File: src/rtl/alu_op_sequencer_if.sv
// alu_op_sequencer_if: command and response channels of the ALU sequencer.
// master = command producer / response consumer, slave = the sequencer.
interface alu_op_sequencer_if #(
  parameter int TAG_W = 4
);
  logic             cmd_valid;
  logic             cmd_ready;
  logic [1:0]       cmd_opcode;
  logic [31:0]      cmd_a;
  logic [31:0]      cmd_b;
  logic [TAG_W-1:0] cmd_tag;

  logic             rsp_valid;
  logic             rsp_ready;
  logic [31:0]      rsp_lo;
  logic [31:0]      rsp_hi;
  logic [2:0]       rsp_flags;
  logic [TAG_W-1:0] rsp_tag;

  modport master (
    output cmd_valid, cmd_opcode, cmd_a, cmd_b, cmd_tag, rsp_ready,
    input  cmd_ready, rsp_valid, rsp_lo, rsp_hi, rsp_flags, rsp_tag
  );

  modport slave (
    input  cmd_valid, cmd_opcode, cmd_a, cmd_b, cmd_tag, rsp_ready,
    output cmd_ready, rsp_valid, rsp_lo, rsp_hi, rsp_flags, rsp_tag
  );
endinterface

File: src/rtl/alu_op_sequencer.sv
// alu_op_sequencer: issue/collect stage for the registered 32-bit ALU.
// Commands are issued only when a response FIFO slot is reserved for them
// (credits = FIFO occupancy + ops in flight). Results are captured two edges
// after issue and returned in order through a DEPTH-entry FIFO.
// Optional feature: define ALU_SEQ_STATS_EN to add the stat_ops/stat_errs
// saturating counters (counted at FIFO write).
module alu_op_sequencer #(
  parameter int DEPTH = 4,
  parameter int TAG_W = 4
) (
  input  logic              clk,
  input  logic              rst_n,
  alu_op_sequencer_if.slave bus,
  output logic [1:0]        alu_opcode,
  output logic [31:0]       alu_a,
  output logic [31:0]       alu_b,
  input  logic [31:0]       alu_lo,
  input  logic [31:0]       alu_hi,
  input  logic              alu_carry,
  input  logic              alu_borrow,
  input  logic              alu_err
`ifdef ALU_SEQ_STATS_EN
  ,
  output logic [31:0]       stat_ops,
  output logic [15:0]       stat_errs
`endif
);
  localparam int IDX_W   = $clog2(DEPTH);
  localparam int PTR_W   = IDX_W + 1;
  localparam int ENTRY_W = 32 + 32 + 3 + TAG_W;
  localparam logic [PTR_W:0] DEPTH_L = (PTR_W+1)'(DEPTH);

  logic               ready_en;
  logic               s1_v;
  logic               s2_v;
  logic [TAG_W-1:0]   s1_tag;
  logic [TAG_W-1:0]   s2_tag;
  logic [PTR_W-1:0]   wr_ptr;
  logic [PTR_W-1:0]   rd_ptr;
  logic [PTR_W-1:0]   count;
  logic [PTR_W:0]     reserved;
  logic [ENTRY_W-1:0] mem [DEPTH];
  logic [ENTRY_W-1:0] head;
  logic [ENTRY_W-1:0] entry;
  logic               accept;
  logic               push;
  logic               pop;
  logic               empty;

  // Pointers carry one extra wrap bit, so their difference is the occupancy
  // and equality means empty.
  assign count    = wr_ptr - rd_ptr;
  assign empty    = (wr_ptr == rd_ptr);
  assign reserved = {1'b0, count} + {{PTR_W{1'b0}}, s1_v} + {{PTR_W{1'b0}}, s2_v};

  // cmd_ready depends only on registered state; ready_en holds it low during
  // reset and releases it at the first edge afterwards.
  assign bus.cmd_ready = ready_en && (reserved < DEPTH_L);
  assign accept        = bus.cmd_valid && bus.cmd_ready;
  assign push          = s2_v;
  assign pop           = bus.rsp_valid && bus.rsp_ready;

  // ALU result bits are undefined on error, so they are stored as zero.
  assign entry = {alu_err ? 32'h0 : alu_lo, alu_err ? 32'h0 : alu_hi,
                  alu_err, alu_borrow, alu_carry, s2_tag};
  assign head  = mem[rd_ptr[IDX_W-1:0]];

  assign bus.rsp_valid = !empty;
  assign {bus.rsp_lo, bus.rsp_hi, bus.rsp_flags, bus.rsp_tag} = empty ? '0 : head;

  // Enable command acceptance one edge after reset is released.
  always_ff @(posedge clk or negedge rst_n) begin
    if (!rst_n) ready_en <= 1'b0;
    else        ready_en <= 1'b1;
  end

  // Register the accepted command onto the ALU inputs; hold them when idle.
  always_ff @(posedge clk or negedge rst_n) begin
    if (!rst_n) begin
      alu_opcode <= 2'b00;
      alu_a      <= 32'h0;
      alu_b      <= 32'h0;
    end else if (accept) begin
      alu_opcode <= bus.cmd_opcode;
      alu_a      <= bus.cmd_a;
      alu_b      <= bus.cmd_b;
    end
  end

  // Two-stage {valid, tag} shift tracking ops in the ALU (s1) and at capture (s2).
  always_ff @(posedge clk or negedge rst_n) begin
    if (!rst_n) begin
      s1_v   <= 1'b0;
      s2_v   <= 1'b0;
      s1_tag <= '0;
      s2_tag <= '0;
    end else begin
      s1_v   <= accept;
      s1_tag <= bus.cmd_tag;
      s2_v   <= s1_v;
      s2_tag <= s1_tag;
    end
  end

  // FIFO pointers; the credit scheme guarantees a push never overflows.
  always_ff @(posedge clk or negedge rst_n) begin
    if (!rst_n) begin
      wr_ptr <= '0;
      rd_ptr <= '0;
    end else begin
      if (push) wr_ptr <= wr_ptr + 1'b1;
      if (pop)  rd_ptr <= rd_ptr + 1'b1;
    end
  end

  // FIFO storage; contents are masked off while empty so no reset is needed.
  always_ff @(posedge clk) begin
    if (push) mem[wr_ptr[IDX_W-1:0]] <= entry;
  end

`ifdef ALU_SEQ_STATS_EN
  // Saturating counts of responses written and of those flagged as errors.
  always_ff @(posedge clk or negedge rst_n) begin
    if (!rst_n) begin
      stat_ops  <= '0;
      stat_errs <= '0;
    end else if (push) begin
      if (stat_ops != '1)             stat_ops  <= stat_ops + 1'b1;
      if (alu_err && stat_errs != '1) stat_errs <= stat_errs + 1'b1;
    end
  end
`endif
endmodule

File: src/flat_wrapper.sv
// flat-port wrapper written by rule: the top's interface ports become plain ports
module alu_op_sequencer_flat 
#(
  parameter int DEPTH = 4,
  parameter int TAG_W = 4
)
  (clk, rst_n, alu_opcode, alu_a, alu_b, alu_lo, alu_hi, alu_carry, alu_borrow, alu_err, bus_cmd_valid, bus_cmd_opcode, bus_cmd_a, bus_cmd_b, bus_cmd_tag, bus_rsp_ready, bus_cmd_ready, bus_rsp_valid, bus_rsp_lo, bus_rsp_hi, bus_rsp_flags, bus_rsp_tag);
  alu_op_sequencer_if #(.TAG_W(TAG_W)) bus_i ();
  input  logic clk;
  input  logic rst_n;
  output logic [1:0] alu_opcode;
  output logic [31:0] alu_a;
  output logic [31:0] alu_b;
  input  logic [31:0] alu_lo;
  input  logic [31:0] alu_hi;
  input  logic alu_carry;
  input  logic alu_borrow;
  input  logic alu_err;
  input wire logic [$bits(bus_i.cmd_valid)-1:0] bus_cmd_valid;
  input wire logic [$bits(bus_i.cmd_opcode)-1:0] bus_cmd_opcode;
  input wire logic [$bits(bus_i.cmd_a)-1:0] bus_cmd_a;
  input wire logic [$bits(bus_i.cmd_b)-1:0] bus_cmd_b;
  input wire logic [$bits(bus_i.cmd_tag)-1:0] bus_cmd_tag;
  input wire logic [$bits(bus_i.rsp_ready)-1:0] bus_rsp_ready;
  output wire logic [$bits(bus_i.cmd_ready)-1:0] bus_cmd_ready;
  output wire logic [$bits(bus_i.rsp_valid)-1:0] bus_rsp_valid;
  output wire logic [$bits(bus_i.rsp_lo)-1:0] bus_rsp_lo;
  output wire logic [$bits(bus_i.rsp_hi)-1:0] bus_rsp_hi;
  output wire logic [$bits(bus_i.rsp_flags)-1:0] bus_rsp_flags;
  output wire logic [$bits(bus_i.rsp_tag)-1:0] bus_rsp_tag;
  assign bus_i.cmd_valid = bus_cmd_valid;
  assign bus_i.cmd_opcode = bus_cmd_opcode;
  assign bus_i.cmd_a = bus_cmd_a;
  assign bus_i.cmd_b = bus_cmd_b;
  assign bus_i.cmd_tag = bus_cmd_tag;
  assign bus_i.rsp_ready = bus_rsp_ready;
  assign bus_cmd_ready = bus_i.cmd_ready;
  assign bus_rsp_valid = bus_i.rsp_valid;
  assign bus_rsp_lo = bus_i.rsp_lo;
  assign bus_rsp_hi = bus_i.rsp_hi;
  assign bus_rsp_flags = bus_i.rsp_flags;
  assign bus_rsp_tag = bus_i.rsp_tag;
  alu_op_sequencer #(.DEPTH(DEPTH), .TAG_W(TAG_W)) u_core (.clk(clk), .rst_n(rst_n), .bus(bus_i), .alu_opcode(alu_opcode), .alu_a(alu_a), .alu_b(alu_b), .alu_lo(alu_lo), .alu_hi(alu_hi), .alu_carry(alu_carry), .alu_borrow(alu_borrow), .alu_err(alu_err));
endmodule
File: config.mk
export PLATFORM = ihp-sg13g2
export DESIGN_NAME = alu_op_sequencer_flat
export DESIGN_NICKNAME = d
export VERILOG_FILES = /design/src/rtl/alu_op_sequencer_if.sv /design/src/rtl/alu_op_sequencer.sv /design/src/flat_wrapper.sv
export SDC_FILE = /design/constraint.sdc
export NUM_CORES = 1
export LEC_CHECK = 0
export BUFFER_PORTS_ARGS = -buffer_cell sg13g2_buf_2
export CAP_MARGIN = 20
export CELL_PAD_IN_SITES_DETAIL_PLACEMENT = 0
export CELL_PAD_IN_SITES_GLOBAL_PLACEMENT = 1
export CORE_MARGIN = 25
export CORE_UTILIZATION = 40
export CTS_BUF_LIST = sg13g2_buf_4 sg13g2_buf_8 sg13g2_buf_16
export CTS_CLUSTER_SIZE = 8
export DETAILED_ROUTE_END_ITERATION = 8
export HOLD_SLACK_MARGIN = 0.08
export PLACE_DENSITY = 0.71
export SYNTH_ARGS = -nofsm -noshare
export SYNTH_HDL_FRONTEND = slang
export SYNTH_SLANG_ARGS = --single-unit
File: constraint.sdc
create_clock -name clk -period 3.83 [get_ports clk]
set_clock_uncertainty 0.1 [all_clocks]
set_input_delay 0.383 -clock clk [delete_from_list [all_inputs] [get_ports clk]]
set_output_delay 0.383 -clock clk [all_outputs]
set_load 0.01 [all_outputs]
==> results of run 1 <==
## cells in the final DEF, fill, tap and decap left out, types with 3 or more instances in the layout
master	instances
inv_1	3
dfrbpq_1	367
nand2_1	259
mux2_1	94
nand2b_1	67
mux4_1	71
tiehi	285
buf_16	48
buf_8	9
buf_1	151
dlygate4sd3_1	4
xnor2_1	8
buf_2	280
nand3_1	3
o21ai_1	257
and2_1	71
## path summary, 6_finish.rpt
check | to | slack (ns) | cells after the start
setup / recovery | bus_rsp_hi[19] | 1.05 | 6
hold / removal | u_core.s2_tag[2] | 0.09 | 0
setup reg to reg | u_core.mem[0][20] | 1.78 | 8
hold reg to reg | u_core.s2_tag[2] | 0.09 | 0
max in group asynchronous | u_core.alu_a[9] | 2.41 | 5
min in group asynchronous | u_core.alu_b[26] | 0.15 | 1
## repair_timing
| action | CTS | global route |
|---|---|---|
| resized for setup | 0 | 0 |
| hold endpoints to repair | 4 | 0 |
| hold buffers | 4 | 0 |
## Yosys cell counts
| cell type | instances |
|---|---|
| buf_1 | 83 |
| or4_1 | 1 |
| mux2_1 | 94 |
| mux4_1 | 71 |
| xor2_1 | 1 |
| inv_1 | 2 |
| nand2_1 | 259 |
| buf_2 | 13 |
| a21o_1 | 1 |
| nor2b_1 | 2 |
| o21ai_1 | 257 |
| dfrbpq_1 | 367 |
| nand2b_2 | 1 |
| nor3_1 | 2 |
| and2_1 | 71 |
| buf_4 | 4 |
| xnor2_1 | 8 |
| or2_1 | 1 |
| buf_16 | 4 |
| buf_8 | 2 |
| nand3_1 | 3 |
| nand4_1 | 2 |
| a21oi_1 | 1 |
| nand2b_1 | 67 |
| tiehi | 1 |
| nor2_1 | 2 |
## registers in the layout, indices dropped and copies added, names as in the netlist
name,flops
u_core.push,1
u_core.s1_tag,4
u_core.alu_b,32
u_core.s2_tag,4
u_core.ready_en,1
u_core.mem,284
u_core.s1_v,1
u_core.alu_opcode,2
u_core.alu_a,32
u_core.rd_ptr,3
u_core.wr_ptr,3
## stage by stage
stage	util, %	worst slack (ns)	hold slack [ns]
final	50.3	1.05	0.0916
after global routing	50.3	0.842	0.0942
after CTS	50.3	0.974	0.0907
after detailed placement	46.9	1.34	0.0842
after global placement	46.9	1.35	0.0846
after floorplan	-	2.34	0.0836
## logic make-up after synthesis
kind of cell / Yosys count
and+or+nand+nor: 411
DFF: 367
AOI/OAI and AO/OA: 259
muxes: 165
buffers and inverters: 108
xor gates and xnor gates: 9
other: 1
## area by class of cell
cell class	count	area, sq um
multi-input cells	844	10200
inverters	2	10.9
clock buffers	57	2390
fillers	4010	36000
repair buffers	435	3700
tie cells	285	2070
clock inverters	1	5.44
flip-flops and latches	367	18000
## power by group
part	switching [mW]	internal, mW
Sequential	0.609	7.70
Clock	1.09	1.98
Combinational	2.24	2.61
Total	3.95	12.3
## routing by layer
layer	GRT usage, %	vias up
Metal3	11.5	50
Metal1	-	5976
Metal2	18.5	4984
Metal4	0	2
Metal5	0	-
==> impl_metrics.env, run 1 <==
export IMPL_antenna_found_initial=0
export IMPL_dp_cells=1929
export IMPL_drt_iter0_drc=478
export IMPL_hold_viol_final=0
export IMPL_ir_drop_uv=8770
export IMPL_synthSimpleGateAreaFrac_pct=11.2
export IMPL_area_delta_synth_final_pct=24.5
export IMPL_ios=280
export IMPL_period_share_pct=72.5
export IMPL_grt_usage_pct=7.32
export IMPL_critPathTopFamily="buffers and inverters"
export IMPL_instances_no_fill=1991
export IMPL_avgSynthCellArea_sq_um=22.1
export IMPL_die_w_microns=320
export IMPL_fin_crit_ns=2.78
export IMPL_cpMaxStageDelayCell="buf_1"
export IMPL_synth_top_area_share_pct=61.6
export IMPL_grt_pass1_wl_mm=87.4
export IMPL_cts_root_buf="buf_8"
export IMPL_wl_metal2_mm=33.6
export IMPL_synthTopCellsByArea="dfrbpq_1, mux4_1, o21ai_1"
export IMPL_drt_antenna_violating_nets=0
export IMPL_worst_slew_pin_slew_ns=0.580
export IMPL_first_global_vias=11942
export IMPL_wl_mm=58.6
export IMPL_p_per_area_nw_per_um2=447
export IMPL_syn_inst=1320
export IMPL_placed_area_sq_um=33900
export IMPL_drive_above_1_share_pct=17.0
export IMPL_cp_buffers_inverters=4
export IMPL_cts_path_max_buffers=3
export IMPL_setup_tns_ns=0
export IMPL_hold_start="u_core.s1_tag[2]"
export IMPL_cts_buffers=55
export IMPL_routed_via_density=5.53
export IMPL_postCtsSetupRepairBufs=0
export IMPL_drv_cap=0
export IMPL_die_area_sq_um=102000
export IMPL_metal3WireLength_mm=24.6
export IMPL_post_route_drc_count=0
export IMPL_worst_r2r_startpoint="u_core.push"
export IMPL_ys_seq_area_share_pct=61.6
export IMPL_wl_metal4_microns=394
export IMPL_p_leak_nw=2490
export IMPL_start_util_pct=40.4
export IMPL_cp_arrival_ns=2.29
export IMPL_max_stage_delay_ns=0.40
export IMPL_cts_clk_slew_worst_paths_ns=0.02
export IMPL_synth_area_sq_um=29200
export IMPL_setup_worst_path_class="reg2out"
export IMPL_cts_tree="done"
export IMPL_setup_viol=0
export IMPL_timing_fmax_mhz=360
export IMPL_drv_fanout=0
export IMPL_core_region_area_sq_um=72300
export IMPL_cts_sinks=367
export IMPL_final_nets=2131
export IMPL_end_kind="output port"
export IMPL_synth_compound_area_share_pct=8.07
export IMPL_crit_path_start="u_core.rd_ptr[0]"
export IMPL_wl_per_cell_microns=29.5
export IMPL_cpMostUsedCell="buf_1"
export IMPL_dp_hpwl_mm=46.3
export IMPL_htreeDepth=3
export IMPL_diodes=0
export IMPL_rows=71
export IMPL_clock_latency_ns=0.34
export IMPL_relSlewSlack_pct=76.9
export IMPL_worstPathCellList="buf_1, buf_1, buf_1, mux4_1, and2_1, buf_2"
export IMPL_slew_viol_final=0
export IMPL_p_total_mw=16.2
export IMPL_dr_pass1_iters=4
export IMPL_gp_congestion=0.546
export IMPL_gr_total_overflow=0
export IMPL_required_ns=3.35
export IMPL_synthXorXnorAreaFrac_pct=0.448
export IMPL_synth_comb_area_leader="multiplexers"
export IMPL_ys_warn_count=1
export IMPL_well_tap_count=0
export IMPL_yosysUniqueCellTypes=26
export IMPL_yosys_area_top_type="dfrbpq_1"
export IMPL_dieHeight_microns=320
export IMPL_hp_class="reg2reg"
export IMPL_status="finished, final reports clean"
export IMPL_rsz0062_at_grt="no"
export IMPL_synth_area_mux_share_pct=15.1
export IMPL_finalInstanceArea_sq_um=36300
export IMPL_vias=11012
export IMPL_synth_seq_cells=367
export IMPL_worstSetupStartpointType="flip-flop"
export IMPL_cp_max_fo=8
export IMPL_topRoutingLayerUsed="Metal5"
export IMPL_io_buffers=279
export IMPL_grt_max_degree=9
Power figures use the tool's default switching activity.
==> run 2, diff against run 1 <==
==> constraint.sdc (replaced) <==
create_clock -name clk -period 2.6 [get_ports clk]
set_clock_uncertainty 0.1 [all_clocks]
set_input_delay 0.26 -clock clk [delete_from_list [all_inputs] [get_ports clk]]
set_output_delay 0.26 -clock clk [all_outputs]
set_load 0.01 [all_outputs]
==> run 2 against run 1 <==
- utilization increased by 3.1 points
- critical path type unchanged
- non-clock buffer count up 142
- critical path depth shrank 1
- largest cell class unchanged
- wire length is 3.2% higher
- critical endpoint is now bus_rsp_lo[5]
- power is 48% higher
==> impl_metrics.env, run 2 (synthesis results as in run 1) <==
export IMPL_status="finished, final reports clean"
export IMPL_dp_hpwl_mm=46.4
export IMPL_cts_path_max_buffers=3
export IMPL_drt_antenna_violating_nets=0
export IMPL_worst_slew_pin_slew_ns=0.455
export IMPL_first_global_vias=12423
export IMPL_hold_viol_final=0
export IMPL_setup_viol=0
export IMPL_final_util_pct=53.3
export IMPL_end_kind="output port"
export IMPL_slew_viol_final=0
export IMPL_vias=11566
export IMPL_wl_per_cell_microns=28.4
export IMPL_holdWs_ns=0.0949
export IMPL_drv_fanout=0
export IMPL_htreeDepth=3
export IMPL_die_w_microns=320
export IMPL_area_delta_synth_final_pct=32.1
export IMPL_dieHeight_microns=320
export IMPL_worstSetupStartpointType="flip-flop"
export IMPL_gp_congestion=0.545
export IMPL_grt_usage_pct=7.61
export IMPL_relSlewSlack_pct=81.9
export IMPL_endpoint="bus_rsp_lo[5]"
export IMPL_rows=71
export IMPL_io_buffers=279
export IMPL_ir_drop_uv=19100
export IMPL_largest_reg_flops=284
export IMPL_p_leak_nw=2400
export IMPL_final_cell_mix="dfrbpq_1, buf_2, tiehi"
export IMPL_layout_commonest_cell="dfrbpq_1"
export IMPL_timing_fmax_mhz=447
export IMPL_gr_total_overflow=0
export IMPL_p_per_area_nw_per_um2=625
export IMPL_fin_crit_ns=2.24
export IMPL_clock_latency_ns=0.33
export IMPL_diodes=0
export IMPL_cts_sinks=367
export IMPL_routed_via_density=5.42
export IMPL_drt_iter0_drc=455
export IMPL_ios=280
export IMPL_grt_max_degree=9
export IMPL_nFillCells=3875
export IMPL_seq_area_sq_um=18000
export IMPL_metal3WireLength_mm=25.8
export IMPL_dp_cells=1942
export IMPL_instances_no_fill=2133
export IMPL_multi_input_area_sq_um=10200
export IMPL_final_nets=2273
export IMPL_hp_class="reg2reg"
export IMPL_cts_tree="done"
export IMPL_cp_arrival_ns=1.88
export IMPL_cts_root_buf="buf_8"
export IMPL_ctsResizeCount=0
export IMPL_cts_clk_slew_worst_paths_ns=0.03
export IMPL_well_tap_count=0
export IMPL_start_util_pct=40.4
export IMPL_wl_metal4_microns=852
export IMPL_wl_metal2_mm=33.9
export IMPL_wl_mm=60.5
export IMPL_cp_max_fo=8
export IMPL_drive_above_1_share_pct=16.2
export IMPL_drv_cap=0
export IMPL_grt_pass1_wl_mm=91.1
export IMPL_rrSetupSlack_ns=0.69
export IMPL_rr_worst_depth=8
export IMPL_setup_tns_ns=0
export IMPL_dr_pass1_iters=4
export IMPL_rsz0062_at_grt="no"
export IMPL_cts_buffers=55
export IMPL_setup_worst_path_class="reg2out"
export IMPL_die_area_sq_um=102000
export IMPL_core_region_area_sq_um=72300
export IMPL_post_route_drc_count=0
export IMPL_crit_path_start="u_core.rd_ptr[0]"
export IMPL_period_share_pct=86.1
export IMPL_worst_r2r_endpoint="u_core.alu_a[27]"
export IMPL_worst_r2r_startpoint="u_core.rd_ptr[1]"
export IMPL_antenna_found_initial=0
export IMPL_required_ns=2.24
export IMPL_p_total_mw=24.1
run 2: cell count changes in the layout (fill, tap and decap cells not counted):
cell and delta:
buf_2 +7, buf_4 +1, buf_1 +5, dlygate4sd3_1 +129
run 2: report_power, final:
part           switching, mW  internal, mW
Sequential             0.886          11.3
Clock                   1.61          2.92
Combinational           3.37          3.97
Total                   5.86          18.2
run 2: area by class of cell:
type | instances | area share (%)
Sequential cell | 367 | 46.7
Clock buffer | 57 | 6.20
Clock inverter | 1 | 0.0141
Inverter | 2 | 0.0282
Timing Repair Buffer | 577 | 15.4
Tie cell | 285 | 5.37
Multi-Input combinational cell | 844 | 26.4
run 2: critical path: stages, from the launching register on:
cell	delay [ns]
dfrbpq_1	0.25
buf_1	0.34
buf_1	0.42
mux4_1	0.33
and2_1	0.11
buf_2	0.10
run 2: timing repair:
| action | in CTS | in global routing |
|---|---|---|
| hold buffers | 132 | 1 |
| setup buffers | 0 | 0 |
| endpoints found under the hold margin | 301 | 1 |
run 2: how the worst min path moves through the flow:
stage / start / endpoint / slack, ns / cells past startpoint
2_1_floorplan: u_core.s1_tag[0] / u_core.s2_tag[0] / 0.08 / 0
3_3_place_gp: u_core.s1_tag[0] / u_core.s2_tag[0] / 0.08 / 0
3_5_place_dp: u_core.s1_tag[2] / u_core.s2_tag[2] / 0.09 / 0
4_1_cts: alu_hi[1] / u_core.mem[1][8] / 0.08 / 3
5_1_grt: alu_hi[1] / u_core.mem[3][8] / 0.09 / 3
6_report: u_core.s1_tag[1] / u_core.s2_tag[1] / 0.09 / 0
run 2: through the flow:
| step | cell area, sq um | setup WS (ns) |
|---|---|---|
| 6_report | 38500 | 0.361 |
| 4_1_cts | 38500 | 0.251 |
| 3_3_place_gp | 34000 | 0.683 |
| 2_1_floorplan | 31200 | 1.23 |
| 3_5_place_dp | 34000 | 0.642 |
| 5_1_grt | 38500 | 0.140 |
run 2: layer usage:
layer | GRT usage (%) | part of all wire, %
Metal5 | 0 | 0.031
Metal4 | 0.145 | 1.4
Metal3 | 12.0 | 43
Metal2 | 19.0 | 56
==> run 3, diff against run 2 <==
--- a/config.mk
+++ b/config.mk
@@ -10,12 +10,12 @@
 export CELL_PAD_IN_SITES_DETAIL_PLACEMENT = 0
 export CELL_PAD_IN_SITES_GLOBAL_PLACEMENT = 1
 export CORE_MARGIN = 25
-export CORE_UTILIZATION = 40
+export CORE_UTILIZATION = 47
 export CTS_BUF_LIST = sg13g2_buf_4 sg13g2_buf_8 sg13g2_buf_16
 export CTS_CLUSTER_SIZE = 8
 export DETAILED_ROUTE_END_ITERATION = 8
 export HOLD_SLACK_MARGIN = 0.08
-export PLACE_DENSITY = 0.71
+export PLACE_DENSITY_LB_ADDON = 0.15
 export SYNTH_ARGS = -nofsm -noshare
 export SYNTH_HDL_FRONTEND = slang
 export SYNTH_SLANG_ARGS = --single-unit
==> run 3 against run 2 <==
- sequential power about the same
- via count up 0.44%
- flip-flop and latch count unchanged
- register-to-register slack hardly changed
- setup slack got worse by 0.0044 ns
- design area fell by 0.19%
- count of clock-buffer cells in the layout unchanged
- combinational power barely moved
- sequential share of layout area rose by 0.088 points
- non-clock buffer count decreased by 4
- die area shrank 13%
- first-iteration DRC count rose by 17%
- highest routed layer is now Metal4
==> impl_metrics.env, run 3 (synthesis results as in run 1) <==
export IMPL_worstSetupStartpointType="flip-flop"
export IMPL_diodes=0
export IMPL_ios=280
export IMPL_cp_arrival_ns=1.88
export IMPL_cpMaxStageDelayCell="buf_1"
export IMPL_grt_busiest_layer="Metal2"
export IMPL_dp_hpwl_mm=46.0
export IMPL_layout_setup_ws_ns=0.357
export IMPL_drive_above_1_share_pct=16.0
export IMPL_area_delta_synth_final_pct=31.9
export IMPL_cts_buffers=55
export IMPL_rows=65
export IMPL_gp_congestion=0.534
export IMPL_wl_per_cell_microns=27.9
export IMPL_clock_latency_ns=0.32
export IMPL_p_leak_nw=1710
export IMPL_required_ns=2.24
export IMPL_hp_class="reg2reg"
export IMPL_drv_fanout=0
export IMPL_wl_metal2_mm=33.7
export IMPL_setup_worst_path_class="reg2out"
export IMPL_layout_commonest_cell="dfrbpq_1"
export IMPL_fin_crit_ns=2.24
export IMPL_vias=11617
export IMPL_grt_usage_pct=8.57
export IMPL_critPathTopFamily="buffers and inverters"
export IMPL_post_route_drc_count=0
export IMPL_final_cell_mix="dfrbpq_1, tiehi, buf_2"
export IMPL_p_seq_share_pct=50.9
export IMPL_p_per_area_nw_per_um2=626
export IMPL_die_area_sq_um=89500
export IMPL_timing_fmax_mhz=446
export IMPL_period_share_pct=86.3
export IMPL_cts_sinks=367
export IMPL_nFillCells=2957
export IMPL_cpMostUsedCell="buf_1"
export IMPL_largest_reg_flops=284
export IMPL_slew_viol_final=0
export IMPL_dr_pass1_iters=4
export IMPL_worst_slew_pin_slew_ns=0.446
export IMPL_drv_cap=0
export IMPL_cts_clk_slew_worst_paths_ns=0.03
export IMPL_core_region_area_sq_um=61100
export IMPL_status="finished, final reports clean"
export IMPL_cts_path_max_buffers=3
export IMPL_switchingPower_mw=5.84
export IMPL_metal2_usage_pct=21.7
export IMPL_gr_total_overflow=0
export IMPL_end_kind="output port"
export IMPL_internal_power_mw=18.2
export IMPL_well_tap_count=0
export IMPL_rsz0062_at_grt="no"
export IMPL_cts_root_buf="buf_8"
export IMPL_metal3WireLength_mm=25.2
export IMPL_ctsResizeCount=0
export IMPL_setup_viol=0
export IMPL_relSlewSlack_pct=82.2
export IMPL_use_metal4_pct=0
export IMPL_drt_iter0_drc=531
export IMPL_antenna_found_initial=0
export IMPL_drt_antenna_violating_nets=0
export IMPL_cp_max_fo=8
export IMPL_hold_viol_final=0
export IMPL_cts_tree="done"
export IMPL_power_frac_comb_pct=30.4
export IMPL_pre_cts_ws_ns=0.636
export IMPL_grtUsagemetal3_pct=13.4
export IMPL_start_util_pct=47.7
export IMPL_wl_metal4_microns=434
export IMPL_grt_max_degree=9
export IMPL_htreeDepth=3
export IMPL_setup_tns_ns=0
export IMPL_dieHeight_microns=299
export IMPL_cp_buffers_inverters=5
export IMPL_final_nets=2269
export IMPL_io_buffers=279
export IMPL_switching_share_pct=24.3
export IMPL_routed_via_density=5.46
export IMPL_die_w_microns=299
export IMPL_ir_drop_uv=10900
export IMPL_power_frac_clock_pct=18.7
export IMPL_wl_mm=59.3
export IMPL_worstPathCellList="buf_1, buf_1, buf_1, buf_1, mux4_1, and2_1, buf_2"
export IMPL_first_global_vias=12477
export IMPL_max_stage_delay_ns=0.27
export IMPL_grt_pass1_wl_mm=89.7
run 3: metrics by stage:
| stage | util, % | area [sq um] | hold WS, ns | total power, mW | std cells |
|---|---|---|---|---|---|
| global route | 63.0 | 38500 | 0.0851 | 25.3 | 2129 |
| floorplan | - | 31200 | 0.0836 | 16.9 | 1604 |
| CTS | 63.0 | 38500 | 0.0810 | 24.3 | 2129 |
| global placement | 55.6 | 33900 | 0.0842 | 19.5 | 1941 |
| detailed placement | 55.6 | 33900 | 0.0862 | 19.6 | 1941 |
| finish | 63.0 | 38500 | 0.0915 | 24.1 | 2129 |
run 3: area by class of cell:
cell class	instances	area (sq um)	share of cell area, %
Clock buffer	57	2390	6.21
Tie cell	285	2070	5.38
Multi-Input combinational cell	844	10200	26.4
Sequential cell	367	18000	46.7
Clock inverter	1	5.44	0.0142
Timing Repair Buffer	573	5850	15.2
Inverter	2	10.9	0.0283
run 3: layer usage:
layer   vias up  share of wire (%)
Metal4        0               0.73
Metal5        -                  0
Metal1     6259                  -
Metal2     5295                 57
Metal3       63                 43
run 3: timing repair:
item / in CTS / in global routing
setup buffers: 0 / 0
hold buffers: 130 / 0
endpoints found under the hold margin: 272 / 0
run 3: path summary, 6_finish.rpt:
check	from	to	slack (ns)	depth (start not counted)
hold reg to reg	u_core.s1_tag[1]	u_core.s2_tag[1]	0.09	0
setup / recovery	u_core.rd_ptr[1]	bus_rsp_lo[31]	0.36	7
hold / removal	u_core.s1_tag[1]	u_core.s2_tag[1]	0.09	0
setup reg to reg	u_core.rd_ptr[1]	u_core.alu_a[3]	0.69	8
min in group asynchronous	rst_n	u_core.alu_b[30]	0.45	2
max in group asynchronous	rst_n	u_core.s1_tag[2]	1.37	4
run 3: power by group through the flow:
stage               clock, mW  combinational, mW  sequential (mW)
global placement            0               7.18             12.3
CTS                      4.56               7.46             12.3
detailed placement          0               7.31             12.3
floorplan                   0               4.82             12.1
finish                   4.50               7.33             12.2
global route             4.76               8.08             12.5
